===== src/rtl/vm_pkg.sv =====
// Shared types and constants for the vending transaction sequencer.
// Coin and item encodings, FSM state type and the menu price list.
package vm_pkg;

  typedef enum logic [1:0] {
    ST_IDLE,
    ST_COLLECT,
    ST_DISPENSE,
    ST_PAYOUT
  } vm_state_e;

  localparam logic [1:0] COIN_NONE = 2'd0;
  localparam logic [1:0] COIN_10   = 2'd1;
  localparam logic [1:0] COIN_20   = 2'd2;
  localparam logic [1:0] COIN_30   = 2'd3;

  localparam logic [2:0] ITEM_NONE      = 3'd0;
  localparam logic [2:0] ITEM_COFFEE    = 3'd1;
  localparam logic [2:0] ITEM_SNACKS    = 3'd2;
  localparam logic [2:0] ITEM_WATER     = 3'd3;
  localparam logic [2:0] ITEM_COOLDRINK = 3'd4;
  localparam logic [2:0] MAX_ITEM       = ITEM_COOLDRINK;

  // prices in 10 Rs units
  localparam int PRICE_COFFEE    = 2;
  localparam int PRICE_SNACKS    = 3;
  localparam int PRICE_WATER     = 1;
  localparam int PRICE_COOLDRINK = 2;

endpackage


===== src/rtl/vm_price_rom.sv =====
// Menu price lookup: item code to price in 10 Rs units.
// Codes outside 1..MAX_ITEM report valid=0 and price 0.
module vm_price_rom
  import vm_pkg::*;
#(
  parameter int CREDIT_W = 4
) (
  input  logic [2:0]          item,
  output logic [CREDIT_W-1:0] price,
  output logic                valid
);

  // decode item code into price and menu validity
  always_comb begin
    price = '0;
    valid = (item != ITEM_NONE) && (item <= MAX_ITEM);
    unique case (item)
      ITEM_COFFEE:    price = CREDIT_W'(PRICE_COFFEE);
      ITEM_SNACKS:    price = CREDIT_W'(PRICE_SNACKS);
      ITEM_WATER:     price = CREDIT_W'(PRICE_WATER);
      ITEM_COOLDRINK: price = CREDIT_W'(PRICE_COOLDRINK);
      default:        price = '0;
    endcase
  end

endmodule


===== src/rtl/vm_vend_sequencer.sv =====
// Vending transaction sequencer: credit collection, item dispense
// handshake and coin-by-coin change payout with timeout/cancel refund.
module vm_vend_sequencer
  import vm_pkg::*;
#(
  parameter int CREDIT_W    = 4,
  parameter int MAX_CREDIT  = 6,
  parameter int TIMEOUT_CYC = 16
) (
  input  logic                clk,
  input  logic                reset,
  input  logic [1:0]          coin,
  input  logic [2:0]          choice,
  input  logic                cancel,
  output logic                disp_req,
  output logic [2:0]          disp_item,
  input  logic                disp_ack,
  output logic                chg_req,
  output logic [1:0]          chg_coin,
  input  logic                chg_ack,
  output logic [CREDIT_W-1:0] credit,
  output logic                busy,
  output logic                coin_rej,
  output logic                err
);

  localparam int TMR_W = $clog2(TIMEOUT_CYC + 1);
  localparam int SUM_W = CREDIT_W + 1;

  vm_state_e           state_q, state_d;
  logic [CREDIT_W-1:0] credit_q, credit_d;
  logic [CREDIT_W-1:0] price_q, price_d;
  logic [TMR_W-1:0]    timer_q, timer_d;
  logic                disp_req_q, disp_req_d;
  logic [2:0]          disp_item_q, disp_item_d;
  logic                chg_req_q, chg_req_d;
  logic [1:0]          chg_coin_q, chg_coin_d;
  logic                busy_q, busy_d;
  logic                coin_rej_q, coin_rej_d;
  logic                err_q, err_d;

  logic [CREDIT_W-1:0] rom_price;
  logic                rom_valid;
  logic [SUM_W-1:0]    coin_sum;
  logic                coin_in;
  logic                coin_ok;
  logic                refund;

  vm_price_rom #(
    .CREDIT_W(CREDIT_W)
  ) u_rom (
    .item (choice),
    .price(rom_price),
    .valid(rom_valid)
  );

  // largest coin that does not overpay the remaining credit
  function automatic logic [1:0] pay_coin(
    input logic [CREDIT_W-1:0] c
  );
    if (c >= CREDIT_W'(3)) return COIN_30;
    else if (c == CREDIT_W'(2)) return COIN_20;
    else return COIN_10;
  endfunction

  assign coin_in  = (coin != COIN_NONE);
  assign coin_sum = {1'b0, credit_q} + SUM_W'(coin);
  assign coin_ok  = coin_in &&
                    (coin_sum <= SUM_W'(MAX_CREDIT));

  // next-state, credit and registered-output computation
  always_comb begin
    state_d     = state_q;
    credit_d    = credit_q;
    price_d     = price_q;
    timer_d     = timer_q;
    disp_req_d  = 1'b0;
    disp_item_d = disp_item_q;
    chg_req_d   = 1'b0;
    chg_coin_d  = chg_coin_q;
    coin_rej_d  = 1'b0;
    err_d       = 1'b0;
    refund      = 1'b0;

    unique case (state_q)
      ST_IDLE: begin
        if (coin_ok) credit_d = coin_sum[CREDIT_W-1:0];
        else if (coin_in) coin_rej_d = 1'b1;
        if (choice != ITEM_NONE) begin
          if (rom_valid) begin
            price_d     = rom_price;
            disp_item_d = choice;
            if ({1'b0, credit_d} >= {1'b0, rom_price}) begin
              state_d    = ST_DISPENSE;
              disp_req_d = 1'b1;
            end else begin
              state_d = ST_COLLECT;
              timer_d = TMR_W'(TIMEOUT_CYC);
            end
          end else begin
            err_d = 1'b1;
          end
        end
      end

      ST_COLLECT: begin
        if (cancel) begin
          coin_rej_d = coin_in;
          refund     = 1'b1;
        end else begin
          if (coin_ok) begin
            credit_d = coin_sum[CREDIT_W-1:0];
            timer_d  = TMR_W'(TIMEOUT_CYC);
          end else if (coin_in) begin
            coin_rej_d = 1'b1;
          end
          if ({1'b0, credit_d} >= {1'b0, price_q}) begin
            state_d    = ST_DISPENSE;
            disp_req_d = 1'b1;
          end else if (!coin_ok) begin
            if (timer_q <= TMR_W'(1)) refund = 1'b1;
            else timer_d = timer_q - TMR_W'(1);
          end
        end
        if (refund) begin
          if (credit_q == '0) begin
            state_d = ST_IDLE;
          end else begin
            state_d    = ST_PAYOUT;
            chg_req_d  = 1'b1;
            chg_coin_d = pay_coin(credit_q);
          end
        end
      end

      ST_DISPENSE: begin
        coin_rej_d = coin_in;
        if (disp_ack) begin
          credit_d = credit_q - price_q;
          if (credit_d == '0) begin
            state_d = ST_IDLE;
          end else begin
            state_d    = ST_PAYOUT;
            chg_req_d  = 1'b1;
            chg_coin_d = pay_coin(credit_d);
          end
        end else begin
          disp_req_d = 1'b1;
        end
      end

      ST_PAYOUT: begin
        coin_rej_d = coin_in;
        if (chg_req_q) begin
          if (chg_ack) begin
            credit_d   = credit_q - CREDIT_W'(chg_coin_q);
            chg_coin_d = COIN_NONE;
            if (credit_d == '0) state_d = ST_IDLE;
          end else begin
            chg_req_d = 1'b1;
          end
        end else begin
          chg_req_d  = 1'b1;
          chg_coin_d = pay_coin(credit_q);
        end
      end

      default: state_d = ST_IDLE;
    endcase

    busy_d = (state_d != ST_IDLE);
  end

  // state, credit and output registers
  always_ff @(posedge clk or negedge reset) begin
    if (!reset) begin
      state_q     <= ST_IDLE;
      credit_q    <= '0;
      price_q     <= '0;
      timer_q     <= '0;
      disp_req_q  <= 1'b0;
      disp_item_q <= '0;
      chg_req_q   <= 1'b0;
      chg_coin_q  <= '0;
      busy_q      <= 1'b0;
      coin_rej_q  <= 1'b0;
      err_q       <= 1'b0;
    end else begin
      state_q     <= state_d;
      credit_q    <= credit_d;
      price_q     <= price_d;
      timer_q     <= timer_d;
      disp_req_q  <= disp_req_d;
      disp_item_q <= disp_item_d;
      chg_req_q   <= chg_req_d;
      chg_coin_q  <= chg_coin_d;
      busy_q      <= busy_d;
      coin_rej_q  <= coin_rej_d;
      err_q       <= err_d;
    end
  end

  assign disp_req  = disp_req_q;
  assign disp_item = disp_item_q;
  assign chg_req   = chg_req_q;
  assign chg_coin  = chg_coin_q;
  assign credit    = credit_q;
  assign busy      = busy_q;
  assign coin_rej  = coin_rej_q;
  assign err       = err_q;

endmodule

===== config.mk =====
export PLATFORM = asap7
export DESIGN_NAME = vm_vend_sequencer
export DESIGN_NICKNAME = d
export VERILOG_FILES = /design/src/rtl/vm_pkg.sv /design/src/rtl/vm_price_rom.sv /design/src/rtl/vm_vend_sequencer.sv
export SDC_FILE = /design/constraint.sdc
export NUM_CORES = 1
export LEC_CHECK = 0
export ABC_AREA = 1
export BUFFER_PORTS_ARGS = -buffer_cell BUFx2_ASAP7_75t_R
export CORE_MARGIN = 1
export CORE_UTILIZATION = 64
export CORNER = BC
export DETAILED_ROUTE_END_ITERATION = 8
export PLACE_DENSITY = 0.87
export SLEW_MARGIN = 20
export SYNTH_ARGS = -nofsm -noshare
export SYNTH_HDL_FRONTEND = slang
export SYNTH_SLANG_ARGS = --single-unit

===== constraint.sdc =====
# times in ps, capacitances in fF
create_clock -name clk -period 920 [get_ports clk]
set_input_delay 138 -clock clk [delete_from_list [all_inputs] [get_ports clk]]
set_output_delay 138 -clock clk [all_outputs]
set_load 5 [all_outputs]

* Word level (Yosys, flattened, before mapping)
Cells that the tools add are included.
** Storage, ports and cells
- Bits of input ports :: 10
- Register bits :: 25
- Output and inout port bits :: 14
- Word-level logic and storage cells :: 128
** Cells by class
- Reduce and logical (&&, ||, !) cells :: 17
- Multiplexer cells :: 69
- $add $sub $neg :: 4
- $lt $le $gt $ge :: 7
- Equal/unequal tests :: 20
** Operators by type and width (count)
- two-way mux 2 bit :: 22
- two-way mux 5 bit :: 8
- two-way mux 4 bit :: 8
- two-way mux 1 bit :: 23
- inequality test 2 bit (second input constant) :: 10
- case mux 4 bit (4 select lines) :: 1
- zero test 4 bit :: 3
- case mux 2 bit (3 select lines) :: 2
- case mux 5 bit (2 select lines) :: 1
- case mux 1 bit (3 select lines) :: 3
- == test 4 x 2 -> 1 bit (second input constant) :: 2
- greater-or-equal comparator 4 x 2 -> 1 bit (second input constant) :: 2
- greater-or-equal comparator 4 bit :: 2
- case mux 2 bit (4 select lines) :: 1
- == test 3 x 2 -> 1 bit (second input constant) :: 2
- AND reduction 6 bit :: 1
- nonzero test 2 bit :: 3
- nonzero test 3 bit :: 2
- adder 4 x 2 -> 5 bit :: 1
- less-or-equal comparator 5 x 1 -> 1 bit (second input constant) :: 1
- less-or-equal comparator 5 x 3 -> 1 bit (second input constant) :: 1
- AND reduction 5 bit :: 1
- subtractor 5 x 1 -> 5 bit (second input constant) :: 1
- == test 2 bit (second input constant) :: 2
- other kinds (12) :: 14

* Logic depth before layout (Yosys ltp)
Gate-level depths: netlist (run 1).
- Word-level depth :: 13
- Gate-level depth with buffers :: 17
- Gate-level depth less buffers :: 16

* Hierarchy
Synthesis (run 1) repeated with hierarchy kept, for this count alone.
** Second synthesis, totals
- Cells, all modules :: 288
- Area total of the unflattened synthesis :: 34.569 µm²
** Modules (own cells, without submodules)
- vm_vend_sequencer :: sequential area each 9.477 µm², instances 1, cells each 276, area each 33.549 µm²
- vm_price_rom :: sequential area each 0.000 µm², instances 1, cells each 12, area each 1.021 µm²

* Worst setup path before layout (run 1)
OpenSTA, ideal clock, no wires.
- Path type :: in2reg
- Start :: input coin[0]
- End :: register timer_q[0]
- Cell stages on the path :: 14
- Library setup time :: 15.3 ps
- Buffers on the path :: 0
- Path slack :: 542.7 ps
- Arrival :: 362.0 ps
- Path through :: AND2x2 > FAx1 > INVx1 > AO21x2 > INVx2 > OAI21x1 > NOR3x1 > OAI21x1 > NAND2x1 > NOR2x2 > AOI21x1 > INVx3 > AO21x1 > AOI21x1
** On the way
- Word-level cells in the longest chain between the ends :: 10
- Elaborated cells between the ends (all ways) :: 18
- Those cells by class :: add/sub (1); order compare (3); eq/ne (1); mux (10); reduce/logical (3)
** Ends and longest elaborated chain
- from (decl) :: line vm_vend_sequencer.sv:12 : input logic [1:0] coin,
- adder 4 x 2 -> 5 bit :: line vm_vend_sequencer.sv:67 : assign coin_sum = {1'b0, credit_q} + SUM_W'(coin);
- less-or-equal comparator 5 x 3 -> 1 bit :: line vm_vend_sequencer.sv:69 : (coin_sum <= SUM_W'(MAX_CREDIT));
- logical AND 1 bit :: line vm_vend_sequencer.sv:68 : assign coin_ok = coin_in &&
- two-way mux 4 bit :: line vm_vend_sequencer.sv:87, vm_vend_sequencer.sv:111
- two-way mux 4 bit :: line vm_vend_sequencer.sv:107 : if (cancel) begin
- two-way mux 4 bit :: line vm_vend_sequencer.sv:85 : unique case (state_q)
- greater-or-equal comparator 4 bit :: line vm_vend_sequencer.sv:117 : if ({1'b0, credit_d} >= {1'b0, price_q}) begin
- two-way mux 5 bit :: line vm_vend_sequencer.sv:117
- two-way mux 5 bit :: line vm_vend_sequencer.sv:107
- case mux 5 bit (2 select lines) :: line vm_vend_sequencer.sv:85
- to (signal assigned) :: line vm_vend_sequencer.sv:192 : timer_q <= timer_d;
- to (decl) :: line vm_vend_sequencer.sv:33 : logic [TMR_W-1:0] timer_q, timer_d;
Parallel ways exist; a longest one is shown, timed or not. The select of a mux whose other input is x is not followed.
A chain may end at the register's enable or synchronous reset.

* Worst setup path after layout (run 1)
- Start :: register credit_q[1], in the netlist credit[1]
- End :: register timer_q[0]
** On the way
- Word-level cells in the longest chain between the ends :: 10
- Elaborated cells between the ends (all ways) :: 17
- Those cells by class :: add/sub (1); order compare (3); eq/ne (1); mux (10); reduce/logical (2)
** Ends and longest elaborated chain
- from (decl) :: line vm_vend_sequencer.sv:31 : logic [CREDIT_W-1:0] credit_q, credit_d;
- from (signal assigned) :: line vm_vend_sequencer.sv:190 : credit_q <= credit_d;
- adder 4 x 2 -> 5 bit :: line vm_vend_sequencer.sv:67
- less-or-equal comparator 5 x 3 -> 1 bit :: line vm_vend_sequencer.sv:69
- logical AND 1 bit :: line vm_vend_sequencer.sv:68
- two-way mux 4 bit :: line vm_vend_sequencer.sv:87, vm_vend_sequencer.sv:111
- two-way mux 4 bit :: line vm_vend_sequencer.sv:107
- two-way mux 4 bit :: line vm_vend_sequencer.sv:85
- greater-or-equal comparator 4 bit :: line vm_vend_sequencer.sv:117
- two-way mux 5 bit :: line vm_vend_sequencer.sv:117
- two-way mux 5 bit :: line vm_vend_sequencer.sv:107
- case mux 5 bit (2 select lines) :: line vm_vend_sequencer.sv:85
Parallel ways exist; a longest one is shown, timed or not. The select of a mux whose other input is x is not followed.

==> insert_results.sql, run 1 <==
INSERT INTO impl_metrics (metric_group, metric, value, unit) VALUES
('routing', 'drtPass1Iterations', '4', ''),
('worst_setup_path', 'critPathMaxStageDelay', '84', 'ps'),
('timing', 'worst_slew_pin_slew', '94.5', 'ps'),
('global_routing', 'grt_usage', '0.0810', ''),
('floorplanning', 'placementRows', '24', ''),
('placement', 'finalWeightedCongestion', '0.541', ''),
('pwr', 'vdd_drop_max', '1770', 'uV'),
('clock_tree', 'cts_inserted_buffers', '3', ''),
('timing', 'post-route-min-period', '379', 'ps'),
('timing', 'fin_crit_sh', '0.412', ''),
('timing', 'hold_ws', '39.4', 'ps'),
('global_routing', 'grt_pass1_wl', '798', 'um'),
('worst_setup_path', 'worst-endpoint-arrival', '402', 'ps'),
('routing', 'detail_route.vias_per_cell', '6.26', ''),
('synthesis', 'yosysWarningCount', '1', ''),
('worst_setup_path', 'worst-setup-path-type', 'register to register', ''),
('hold_path', 'hold_wc_startpoint', 'timer_q[4]$_DFFE_PN0P_', ''),
('synthesis', 'async_flop_share', '1.00', ''),
('worst_setup_path', 'crit_start', 'credit[1]$_DFFE_PN0P_', ''),
('worst_setup_path', 'r2r_slack', '541', 'ps'),
('timing', 'fmax', '2640', 'MHz'),
('layout', 'post-route-util', '0.755', ''),
('worst_setup_path', 'crit_required', '943', 'ps'),
('floorplanning', 'io_pins', '24', ''),
('placement', 'dp.final_hpwl', '388', 'um'),
('worst_setup_path', 'worstRegToRegCells', '14', ''),
('synthesis', 'ys_types', '38', ''),
('routing', 'remaining_drc_errors', '0', ''),
('synthesis', 'post_synthesis_cells', '225', ''),
('worst_setup_path', 'path_depth', '14', ''),
('clock_tree', 'cts_hold_buf', '0', ''),
('layout', 'layout_common_cells', '40 x INVx1_ASAP7_75t_R, 27 x BUFx2_ASAP7_75t_R, 23 x DFFASRHQNx1_ASAP7_75t_R, 23 x TIEHIx1_ASAP7_75t_R, 22 x NOR2x1_ASAP7_75t_R', ''),
('clock_tree', 'cts_root_buf', 'BUFx2_ASAP7_75t_R', ''),
('routing', 'drt_wl_total', '479', 'um'),
('worst_setup_path', 'path_delay_family', 'compound AO/OA/AOI/OAI gates', ''),
('global_routing', 'overflow', '0', ''),
('worst_setup_path', 'r2r-end', 'timer_q[0]$_DFFE_PN0P_', ''),
('floorplanning', 'die_y', '8.67', 'um'),
('layout', 'fillerInstances', '232', ''),
('timing', 'setup_tns', '0', 'ps'),
('hold_path', 'timing.hold.worst.class', 'register to register', ''),
('layout', 'antenna-diode-count', '0', ''),
('worst_setup_path', 'worstPathMaxFanout', '11', ''),
('job', 'cap_violations', '0', ''),
('synthesis', 'synth.cell_area', '28.4', 'um2'),
('clock_tree', 'cts.sinks', '23', ''),
('global_routing', 'first_global_vias', '1858', ''),
('worst_setup_path', 'worstPathCellList', 'INVx1 > FAx1 > INVx1 > AO21x2 > INVx2 > OAI21x1 > NOR3x1 > OAI21x1 > NAND2x1 > NOR2x2 > AOI21x1 > INVx3 > AO21x1 > AOI21x1', ''),
('clock_tree', 'worst_case_clock_buffer_depth', '2', ''),
('layout', 'layout_commonest_cell', 'INVx1_ASAP7_75t_R', ''),
('clock_tree', 'cts.htree.levels', '1', ''),
('timing', 'setup_repair_after_global_routing_missed_its_margin', 'false', ''),
('clock_tree', 'resized_cells_post_cts', '0', ''),
('worst_setup_path', 'worst_setup_path_endpoint', 'timer_q[0]$_DFFE_PN0P_', ''),
('worst_setup_path', 'critical_path.endpoint_type', 'register', ''),
('pwr', 'p_leak', '16.6', 'nW'),
('timing', 'finalHoldViolations', '0', ''),
('worst_setup_path', 'cpMaxStageDelayCell', 'DFFASRHQNx1_ASAP7_75t_R', ''),
('worst_setup_path', 'critical_path.startpoint_type', 'register', ''),
('worst_setup_path', 'regToRegStartpoint', 'credit[1]$_DFFE_PN0P_', ''),
('timing', 'final.setup_skew', '3.52', 'ps'),
('placement', 'post-place-ws', '511', 'ps'),
('run_status', 'outcome', 'finished clean', ''),
('floorplanning', 'floorplan.die_area', '75.1', 'um2'),
('pwr', 'p_per_area', '11000', 'nW/um2'),
('synthesis', 'ys_ff_latch', '23', ''),
('worst_setup_path', 'path_buf_inv', '4', ''),
('synthesis', 'syn-mean-instance-area', '0.126', 'um2'),
('timing', 'finalWorstSetupSlack', '541', 'ps'),
('layout', 'syn2layout_area_growth', '13.3', '%'),
('global_routing', 'maximum_number_of_pins_on_one_net_before_global_route_repair', '24', '');
power by group:
| part | total, W | internal [W] | switching, W |
|---|---|---|---|
| logic | 0.000246 | 0.000105 | 0.000141 |
| registers | 0.0000918 | 0.0000615 | 0.0000303 |
| clock network | 0.0000172 | 0.00000584 | 0.0000114 |
| total | 0.000355 | 0.000172 | 0.000182 |
registers in the layout (all words and copies together) (netlist names):
| name | count |
|---|---|
| state_q | 2 |
| disp_req | 1 |
| timer_q | 5 |
| coin_rej | 1 |
| disp_item | 3 |
| price_q | 2 |
| chg_coin | 2 |
| chg_req | 1 |
| err | 1 |
| credit | 4 |
| busy | 1 |
cell usage after synthesis (3+ instances only):
master                   instances  area share
OR4x1_ASAP7_75t_R                4       0.014
INVx2_ASAP7_75t_R                4      0.0082
AOI21x1_ASAP7_75t_R             11       0.045
NOR2x2_ASAP7_75t_R               4       0.021
AO21x1_ASAP7_75t_R              11       0.034
FAx1_ASAP7_75t_R                 3       0.022
OA21x2_ASAP7_75t_R               3       0.011
NAND3x1_ASAP7_75t_R              8       0.045
AND4x1_ASAP7_75t_R               3       0.011
AND2x2_ASAP7_75t_R               7       0.022
OAI21x1_ASAP7_75t_R             17       0.070
DFFASRHQNx1_ASAP7_75t_R         23        0.31
XOR2x2_ASAP7_75t_R               6       0.034
XNOR2x2_ASAP7_75t_R              4       0.023
INVx1_ASAP7_75t_R               40       0.062
NOR2x1_ASAP7_75t_R              22       0.068
AO221x1_ASAP7_75t_R              3       0.015
AND3x1_ASAP7_75t_R               9       0.028
NAND2x1_ASAP7_75t_R             16       0.049
metrics by stage:
stage	instance area (um2)	total power, W	instances
6_report	32.2	0.000355	317
5_1_grt	32.2	0.000367	317
4_1_cts	32.2	0.000355	317
3_5_place_dp	31.9	0.000338	313
3_3_place_gp	31.9	0.000336	313
2_1_floorplan	29.4	0.000312	247
metal layers:
metal  track usage  wire length, um  up-vias
M7               0                0        -
M6               0                0        0
M5          0.0249               12        0
M4          0.0173               47       13
M3           0.176              249      117
M2           0.172              169     1071
M1               -                -      785
logic make-up after synthesis:
| logic type | count (synthesis) | synth area share |
|---|---|---|
| AND/OR/NAND/NOR | 79 | 0.281 |
| buffers and inverters | 53 | 0.106 |
| other | 1 | 0.00154 |
| flip-flops | 23 | 0.307 |
| adder cells (fa/ha/maj) | 3 | 0.0215 |
| AO/OA/AOI/OAI | 55 | 0.220 |
| XOR/XNOR | 11 | 0.0625 |
layout make-up:
class,count,area (um2),share of cell area
timing repair buffer,23,1.68,0.0520
tap,48,1.40,0.0434
clock buffer,4,0.292,0.00905
tie,23,1.01,0.0312
multi-input combinational,148,16.7,0.517
sequential,23,8.72,0.270
inverter,48,2.48,0.0769
worst min path at each step:
| stage | depth (start not counted) | slack (ps) | to |
|---|---|---|---|
| finish | 1 | 39 | timer_q[4]$_DFFE_PN0P_ |
| global route | 1 | 40 | timer_q[4]$_DFFE_PN0P_ |
| CTS | 1 | 39 | timer_q[4]$_DFFE_PN0P_ |
| detailed placement | 1 | 39 | timer_q[4]$_DFFE_PN0P_ |
| global placement | 1 | 38 | timer_q[4]$_DFFE_PN0P_ |
| floorplan | 1 | 36 | timer_q[4]$_DFFE_PN0P_ |
worst reg2reg max path, stage delays in order, from the launching register on:
cell	delay [ps]
DFFASRHQNx1_ASAP7_75t_R	84
INVx1_ASAP7_75t_R	41
FAx1_ASAP7_75t_R	36
INVx1_ASAP7_75t_R	14
AO21x2_ASAP7_75t_R	23
INVx2_ASAP7_75t_R	7
OAI21x1_ASAP7_75t_R	19
NOR3x1_ASAP7_75t_R	22
OAI21x1_ASAP7_75t_R	11
NAND2x1_ASAP7_75t_R	13
NOR2x2_ASAP7_75t_R	14
AOI21x1_ASAP7_75t_R	37
INVx3_ASAP7_75t_R	15
AO21x1_ASAP7_75t_R	20
AOI21x1_ASAP7_75t_R	9
Note: power is estimated with default switching activity, not from simulation.
==> run 2: changes to the inputs <==
--- a/config.mk
+++ b/config.mk
@@ -8,10 +8,10 @@
 export ABC_AREA = 1
 export BUFFER_PORTS_ARGS = -buffer_cell BUFx2_ASAP7_75t_R
 export CORE_MARGIN = 1
-export CORE_UTILIZATION = 64
+export CORE_UTILIZATION = 59
 export CORNER = BC
 export DETAILED_ROUTE_END_ITERATION = 8
-export PLACE_DENSITY = 0.87
+export PLACE_DENSITY = 0.82
 export SLEW_MARGIN = 20
 export SYNTH_ARGS = -nofsm -noshare
 export SYNTH_HDL_FRONTEND = slang
==> constraint.sdc (replaced) <==
# times in ps, capacitances in fF
create_clock -name clk -period 390 [get_ports clk]
set_input_delay 58.5 -clock clk [delete_from_list [all_inputs] [get_ports clk]]
set_output_delay 58.5 -clock clk [all_outputs]
set_load 5 [all_outputs]
==> insert_results.sql, run 2 (same netlist as run 1, synthesis figures left out) <==
INSERT INTO impl_metrics (metric_group, metric, value, unit) VALUES
('run_status', 'outcome', 'finished clean', ''),
('worst_setup_path', 'critical_path.endpoint_type', 'register', ''),
('layout', 'largest_register_ff_count', '5', ''),
('global_routing', 'maximum_number_of_pins_on_one_net_before_global_route_repair', '24', ''),
('clock_tree', 'cts_root_buf', 'BUFx2_ASAP7_75t_R', ''),
('layout', 'antenna-diode-count', '0', ''),
('clock_tree', 'tritoncts', 'done', ''),
('routing', 'routedWlPerCell', '1.54', 'um'),
('worst_setup_path', 'crit_required', '413', 'ps'),
('floorplanning', 'placementRows', '25', ''),
('clock_tree', 'clock_edge_transition_at_the_registers_on_the_reported_setup_and_hold_paths', '29', 'ps'),
('layout', 'proportion_of_layout_cells_with_a_drive_suffix_above_1', '0.255', ''),
('layout', 'largest_register', 'timer_q', ''),
('routing', 'dr_wl_m3', '259', 'um'),
('routing', 'drt_wl_total', '493', 'um'),
('routing', 'dr_total_vias', '2026', ''),
('worst_setup_path', 'worstPathMaxFanout', '8', ''),
('floorplanning', 'core_area', '46.7', 'um2'),
('clock_tree', 'cts.sinks', '23', ''),
('routing', 'detail_route.vias_per_cell', '6.31', ''),
('clock_tree', 'worst_case_clock_buffer_depth', '2', ''),
('floorplanning', 'die_x', '8.94', 'um'),
('timing', 'setup_tns', '0', 'ps'),
('clock_tree', 'resized_cells_post_cts', '0', ''),
('timing', 'fmax', '3050', 'MHz'),
('routing', 'drtIter0Drc', '14', ''),
('placement', 'dp.final_hpwl', '407', 'um'),
('job', 'cap_violations', '0', ''),
('global_routing', 'grt_pass1_wl', '805', 'um'),
('layout', 'fillerInstances', '284', ''),
('routing', 'routed-wl-m4', '52', 'um'),
('routing', 'remaining_drc_errors', '0', ''),
('timing', 'worst_slew_pin_slew', '81.0', 'ps'),
('layout', 'regArea', '8.72', 'um2'),
('placement', 'port_buffers', '23', ''),
('pwr', 'p_per_area', '25900', 'nW/um2'),
('clock_tree', 'cts.htree.levels', '1', ''),
('floorplanning', 'floorplan.die_area', '80.0', 'um2'),
('floorplanning', 'io_pins', '24', ''),
('layout', 'layout_common_cells', '40 x INVx1_ASAP7_75t_R, 27 x BUFx2_ASAP7_75t_R, 23 x DFFASRHQNx1_ASAP7_75t_R, 23 x TIEHIx1_ASAP7_75t_R, 22 x NOR2x1_ASAP7_75t_R', ''),
('worst_setup_path', 'worst-endpoint-arrival', '351', 'ps'),
('worst_setup_path', 'worst-setup-path-type', 'register to register', ''),
('timing', 'post-route-min-period', '328', 'ps'),
('placement', 'post-place-ws', '60.9', 'ps'),
('timing', 'finalWorstSetupSlack', '61.7', 'ps'),
('worst_setup_path', 'crit_start', 'credit[0]$_DFFE_PN0P_', ''),
('timing', 'final_max_slew_viol_count', '0', ''),
('global_routing', 'grt_usage', '0.0789', ''),
('floorplanning', 'initial_core_util', '0.610', ''),
('global_routing', 'overflow', '0', ''),
('layout', 'syn2layout_area_growth', '14.1', '%'),
('timing', 'finalHoldViolations', '0', ''),
('floorplanning', 'die_y', '8.94', 'um'),
('clock_tree', 'cts_hold_buf', '0', ''),
('pwr', 'p_leak', '16.7', 'nW'),
('timing', 'final.setup_skew', '3.49', 'ps'),
('timing', 'slew_headroom', '0.747', ''),
('global_routing', 'first_global_vias', '1904', ''),
('clock_tree', 'cts_inserted_buffers', '3', ''),
('placement', 'finalWeightedCongestion', '0.553', ''),
('timing', 'setup_viol', '0', ''),
('timing', 'setup_repair_after_global_routing_missed_its_margin', 'false', ''),
('worst_setup_path', 'regToRegStartpoint', 'credit[0]$_DFFE_PN0P_', ''),
('routing', 'ant_nets', '0', ''),
('timing', 'fin_crit_sh', '0.842', ''),
('layout', 'layout_commonest_cell', 'INVx1_ASAP7_75t_R', ''),
('layout', 'final_net_count', '285', ''),
('clock_tree', 'clk_latency', '36', 'ps'),
('routing', 'wirelength_m2', '168', 'um'),
('routing', 'drtPass1Iterations', '3', ''),
('hold_path', 'timing.hold.worst.class', 'input port to async pin', ''),
('worst_setup_path', 'critical_path.startpoint_type', 'register', ''),
('clock_tree', 'post-cts-setup-buffer-count', '0', ''),
('pwr', 'vdd_drop_max', '4450', 'uV'),
('layout', 'multiInputGateArea', '16.7', 'um2');
run 2: changes by cell type in the layout (fill, tap and decap cells not counted), sizes merged:
cell / change
BUF: +2
run 2: per-layer routing:
metal  vias up  GRT usage  part of all wire
M7           -          0                 0
M6           0          0                 0
M5           0     0.0187             0.022
M4          14     0.0199              0.11
M3         118      0.179              0.53
M2        1105      0.163              0.34
M1         789          -                 -
run 2: layout make-up:
class                      instances  area share
multi-input combinational        148       0.513
timing repair buffer              25      0.0570
clock buffer                       4     0.00898
sequential                        23       0.269
tie                               23      0.0310
inverter                          48      0.0763
tap                               50      0.0449
run 2: final timing paths:
path | slack (ps) | to | depth (start not counted)
hold / removal | 29 | timer_q[0]$_DFFE_PN0P_ | 1
min in group clk | 36 | disp_item[0]$_DFFE_PN0P_ | 2
hold reg to reg | 39 | timer_q[4]$_DFFE_PN0P_ | 1
max in group asynchronous | 344 | credit[1]$_DFFE_PN0P_ | 1
setup reg to reg | 62 | timer_q[0]$_DFFE_PN0P_ | 15
setup / recovery | 62 | timer_q[0]$_DFFE_PN0P_ | 15
run 2: through the flow:
step | power, W | cell area [um2] | utilization | hold slack [ps] | cells
floorplan | 0.000736 | 29.4 | - | 36.2 | 247
global placement | 0.000799 | 32.2 | 0.690 | 38.0 | 317
detailed placement | 0.000804 | 32.2 | 0.690 | 39.4 | 317
CTS | 0.000843 | 32.5 | 0.696 | 29.6 | 321
global route | 0.000872 | 32.5 | 0.696 | 28.3 | 321
finish | 0.000842 | 32.5 | 0.696 | 28.7 | 321
run 2: worst max-delay path: stages, from the launching register on:
cell	delay (ps)
DFFASRHQNx1_ASAP7_75t_R	47
INVx1_ASAP7_75t_R	21
AND2x2_ASAP7_75t_R	24
FAx1_ASAP7_75t_R	21
INVx1_ASAP7_75t_R	13
AO21x2_ASAP7_75t_R	22
INVx2_ASAP7_75t_R	7
OAI21x1_ASAP7_75t_R	19
NOR3x1_ASAP7_75t_R	22
OAI21x1_ASAP7_75t_R	11
NAND2x1_ASAP7_75t_R	13
NOR2x2_ASAP7_75t_R	14
AOI21x1_ASAP7_75t_R	37
INVx3_ASAP7_75t_R	13
AO21x1_ASAP7_75t_R	20
AOI21x1_ASAP7_75t_R	9
run 2: power by group:
group,switching [W],total (W),internal [W],leakage (nW)
sequential,0.0000572,0.000202,0.000145,2.63
clock,0.0000268,0.0000406,0.0000138,0.174
combinational,0.000348,0.000599,0.000251,13.9
total,0.000432,0.000842,0.000410,16.7
==> run 3: changes to the inputs <==
--- a/config.mk
+++ b/config.mk
@@ -8,10 +8,10 @@
 export ABC_AREA = 1
 export BUFFER_PORTS_ARGS = -buffer_cell BUFx2_ASAP7_75t_R
 export CORE_MARGIN = 1
-export CORE_UTILIZATION = 59
+export CORE_UTILIZATION = 53
 export CORNER = BC
 export DETAILED_ROUTE_END_ITERATION = 8
-export PLACE_DENSITY = 0.82
+export PLACE_DENSITY = 0.78
 export SLEW_MARGIN = 20
 export SYNTH_ARGS = -nofsm -noshare
 export SYNTH_HDL_FRONTEND = slang
==> constraint.sdc (replaced) <==
# times in ps, capacitances in fF
create_clock -name clk -period 270 [get_ports clk]
set_input_delay 40.5 -clock clk [delete_from_list [all_inputs] [get_ports clk]]
set_output_delay 40.5 -clock clk [all_outputs]
set_load 5 [all_outputs]
==> insert_results.sql, run 3 (same netlist as run 1, synthesis figures left out) <==
INSERT INTO impl_metrics (metric_group, metric, value, unit) VALUES
('run_status', 'outcome', 'finished with violations', ''),
('run_status', 'violations', 'negative setup slack', ''),
('placement', 'finalWeightedCongestion', '0.556', ''),
('pwr', 'p_per_area', '37600', 'nW/um2'),
('layout', 'syn2layout_area_growth', '25.7', '%'),
('floorplanning', 'die_y', '9.33', 'um'),
('global_routing', 'grt_usage', '0.0767', ''),
('worst_setup_path', 'cpMaxStageDelayCell', 'DFFASRHQNx1_ASAP7_75t_R', ''),
('timing', 'setup_viol', '12', ''),
('timing', 'setup_repair_after_global_routing_missed_its_margin', 'true', ''),
('routing', 'detail_route.vias_per_cell', '6.12', ''),
('clock_tree', 'cts.htree.levels', '1', ''),
('job', 'cap_violations', '0', ''),
('timing', 'post-route-min-period', '297', 'ps'),
('floorplanning', 'io_pins', '24', ''),
('timing', 'slew_headroom', '0.763', ''),
('layout', 'proportion_of_layout_cells_with_a_drive_suffix_above_1', '0.341', ''),
('clock_tree', 'cts_hold_buf', '0', ''),
('layout', 'final_cell_count_no_fill', '351', ''),
('routing', 'ant_nets', '0', ''),
('worst_setup_path', 'path_buf_inv', '4', ''),
('worst_setup_path', 'worstPathCellList', 'INVx6 > AND2x4 > FAx1 > INVx1 > AO21x2 > INVx2 > OAI21x1 > NOR3x1 > OAI21x1 > NAND2x1 > NOR2x2 > AOI21x1 > BUFx3 > OAI21x1 > AOI21x1', ''),
('worst_setup_path', 'crit_start', 'credit[0]$_DFFE_PN0P_', ''),
('worst_setup_path', 'regToRegStartpoint', 'credit[0]$_DFFE_PN0P_', ''),
('worst_setup_path', 'path_delay_family', 'compound AO/OA/AOI/OAI gates', ''),
('floorplanning', 'initial_core_util', '0.556', ''),
('clock_tree', 'tritoncts', 'done', ''),
('timing', 'fin_crit_sh', '1.10', ''),
('worst_setup_path', 'crit_path_frequent_cell', 'OAI21x1_ASAP7_75t_R', ''),
('worst_setup_path', 'critPathMaxStageDelay', '59', 'ps'),
('clock_tree', 'worst_case_clock_buffer_depth', '2', ''),
('clock_tree', 'cts_inserted_buffers', '3', ''),
('layout', 'final_net_count', '313', ''),
('worst_setup_path', 'worst-setup-path-type', 'register to register', ''),
('timing', 'fmax', '3370', 'MHz'),
('global_routing', 'grt_pass1_wl', '875', 'um'),
('pwr', 'vdd_drop_max', '8210', 'uV'),
('pwr', 'p_leak', '20.2', 'nW'),
('timing', 'finalHoldViolations', '0', ''),
('floorplanning', 'die_x', '9.33', 'um'),
('clock_tree', 'clock_edge_transition_at_the_registers_on_the_reported_setup_and_hold_paths', '32', 'ps'),
('routing', 'drtIter0Drc', '28', ''),
('timing', 'final.setup_skew', '4.11', 'ps'),
('layout', 'largest_register_ff_count', '5', ''),
('layout', 'post-route-util', '0.699', ''),
('worst_setup_path', 'r2r-end', 'timer_q[1]$_DFFE_PN0P_', ''),
('routing', 'routedWlPerCell', '1.49', 'um'),
('worst_setup_path', 'r2r_slack', '-27', 'ps'),
('floorplanning', 'core_area', '51.2', 'um2'),
('timing', 'final_max_slew_viol_count', '0', ''),
('worst_setup_path', 'worst-endpoint-arrival', '320', 'ps'),
('timing', 'worst_slew_pin_slew', '75.9', 'ps'),
('layout', 'layout_common_cells', '38 x INVx1_ASAP7_75t_R, 27 x BUFx3_ASAP7_75t_R, 26 x BUFx2_ASAP7_75t_R', ''),
('hold_path', 'timing.hold.worst.class', 'input port to async pin', ''),
('worst_setup_path', 'path_depth', '15', ''),
('routing', 'remaining_drc_errors', '0', ''),
('layout', 'antenna-diode-count', '0', ''),
('placement', 'dp.final_hpwl', '427', 'um'),
('layout', 'layout_commonest_cell', 'INVx1_ASAP7_75t_R', ''),
('clock_tree', 'clk_latency', '37', 'ps'),
('floorplanning', 'floorplan.die_area', '87.0', 'um2'),
('layout', 'largest_register', 'timer_q', ''),
('routing', 'drtPass1Iterations', '4', ''),
('placement', 'port_buffers', '23', ''),
('layout', 'fillerInstances', '297', ''),
('global_routing', 'first_global_vias', '2028', ''),
('placement', 'post-place-cells', '345', ''),
('worst_setup_path', 'crit_required', '294', 'ps'),
('worst_setup_path', 'worstRegToRegCells', '15', ''),
('worst_setup_path', 'worstPathMaxFanout', '6', ''),
('global_routing', 'overflow', '0', ''),
('clock_tree', 'cts_root_buf', 'BUFx2_ASAP7_75t_R', ''),
('routing', 'drt_wl_total', '524', 'um'),
('global_routing', 'maximum_number_of_pins_on_one_net_before_global_route_repair', '24', ''),
('clock_tree', 'cts.sinks', '23', ''),
('timing', 'finalWorstSetupSlack', '-26.8', 'ps'),
('worst_setup_path', 'critical_path.startpoint_type', 'register', ''),
('floorplanning', 'placementRows', '26', ''),
('routing', 'dr_total_vias', '2148', ''),
('worst_setup_path', 'critical_path.endpoint_type', 'register', '');
run 3: metal layers:
| metal | GRT usage | routed length (um) |
|---|---|---|
| M2 | 0.166 | 191 |
| M3 | 0.164 | 272 |
| M4 | 0.0220 | 46 |
| M5 | 0.0191 | 13 |
| M6 | 0 | 0 |
| M7 | 0 | 0 |
run 3: worst reg2reg max path: stages, from the launching register on:
cell and delay, ps:
DFFASRHQNx1_ASAP7_75t_R 59, INVx6_ASAP7_75t_R 7, AND2x4_ASAP7_75t_R 14, FAx1_ASAP7_75t_R 20, INVx1_ASAP7_75t_R 12, AO21x2_ASAP7_75t_R 22
INVx2_ASAP7_75t_R 7, OAI21x1_ASAP7_75t_R 19, NOR3x1_ASAP7_75t_R 22, OAI21x1_ASAP7_75t_R 10, NAND2x1_ASAP7_75t_R 15, NOR2x2_ASAP7_75t_R 10
AOI21x1_ASAP7_75t_R 27, BUFx3_ASAP7_75t_R 23, OAI21x1_ASAP7_75t_R 8, AOI21x1_ASAP7_75t_R 9
run 3: stage by stage:
step	hold WS [ps]	power, W	worst slack, ps	instance area [um2]	setup TNS [ps]
CTS	11.0	0.00134	-29.2	35.4	-261
finish	9.49	0.00134	-26.8	35.8	-238
global placement	37.9	0.00124	-21.8	34.8	-181
detailed placement	37.9	0.00125	-25.3	34.8	-220
floorplan	23.6	0.00108	-34.8	29.7	-265
global route	8.66	0.00139	-37.0	35.8	-362
run 3: where the power goes:
part           switching, W  internal [W]
clock network     0.0000421     0.0000404
logic              0.000561      0.000436
registers         0.0000564      0.000208
total              0.000659      0.000684
run 3: cell type report:
cell class | count | area [um2] | share of cell area
multi-input cells | 148 | 17.0 | 0.475
well taps | 52 | 1.52 | 0.0424
clock buffers | 4 | 0.452 | 0.0126
tie cells | 23 | 1.01 | 0.0281
inverters | 48 | 2.62 | 0.0734
flip-flops and latches | 23 | 8.72 | 0.244
repair buffers | 53 | 4.48 | 0.125
run 3: how the worst max path moves through the flow:
stage	endpoint	slack, ps
after floorplan	timer_q[0]$_DFFE_PN0P_	-35
after global placement	timer_q[0]$_DFFE_PN0P_	-22
after detailed placement	timer_q[0]$_DFFE_PN0P_	-25
after CTS	timer_q[1]$_DFFE_PN0P_	-29
after global routing	timer_q[0]$_DFFE_PN0P_	-37
final	timer_q[1]$_DFFE_PN0P_	-27
run 3: repair_timing:
item                       4_1_cts  5_1_grt
setup endpoints to repair       12       12
resized for setup                1        5
setup buffers                    0        2
pin swaps                        9       10
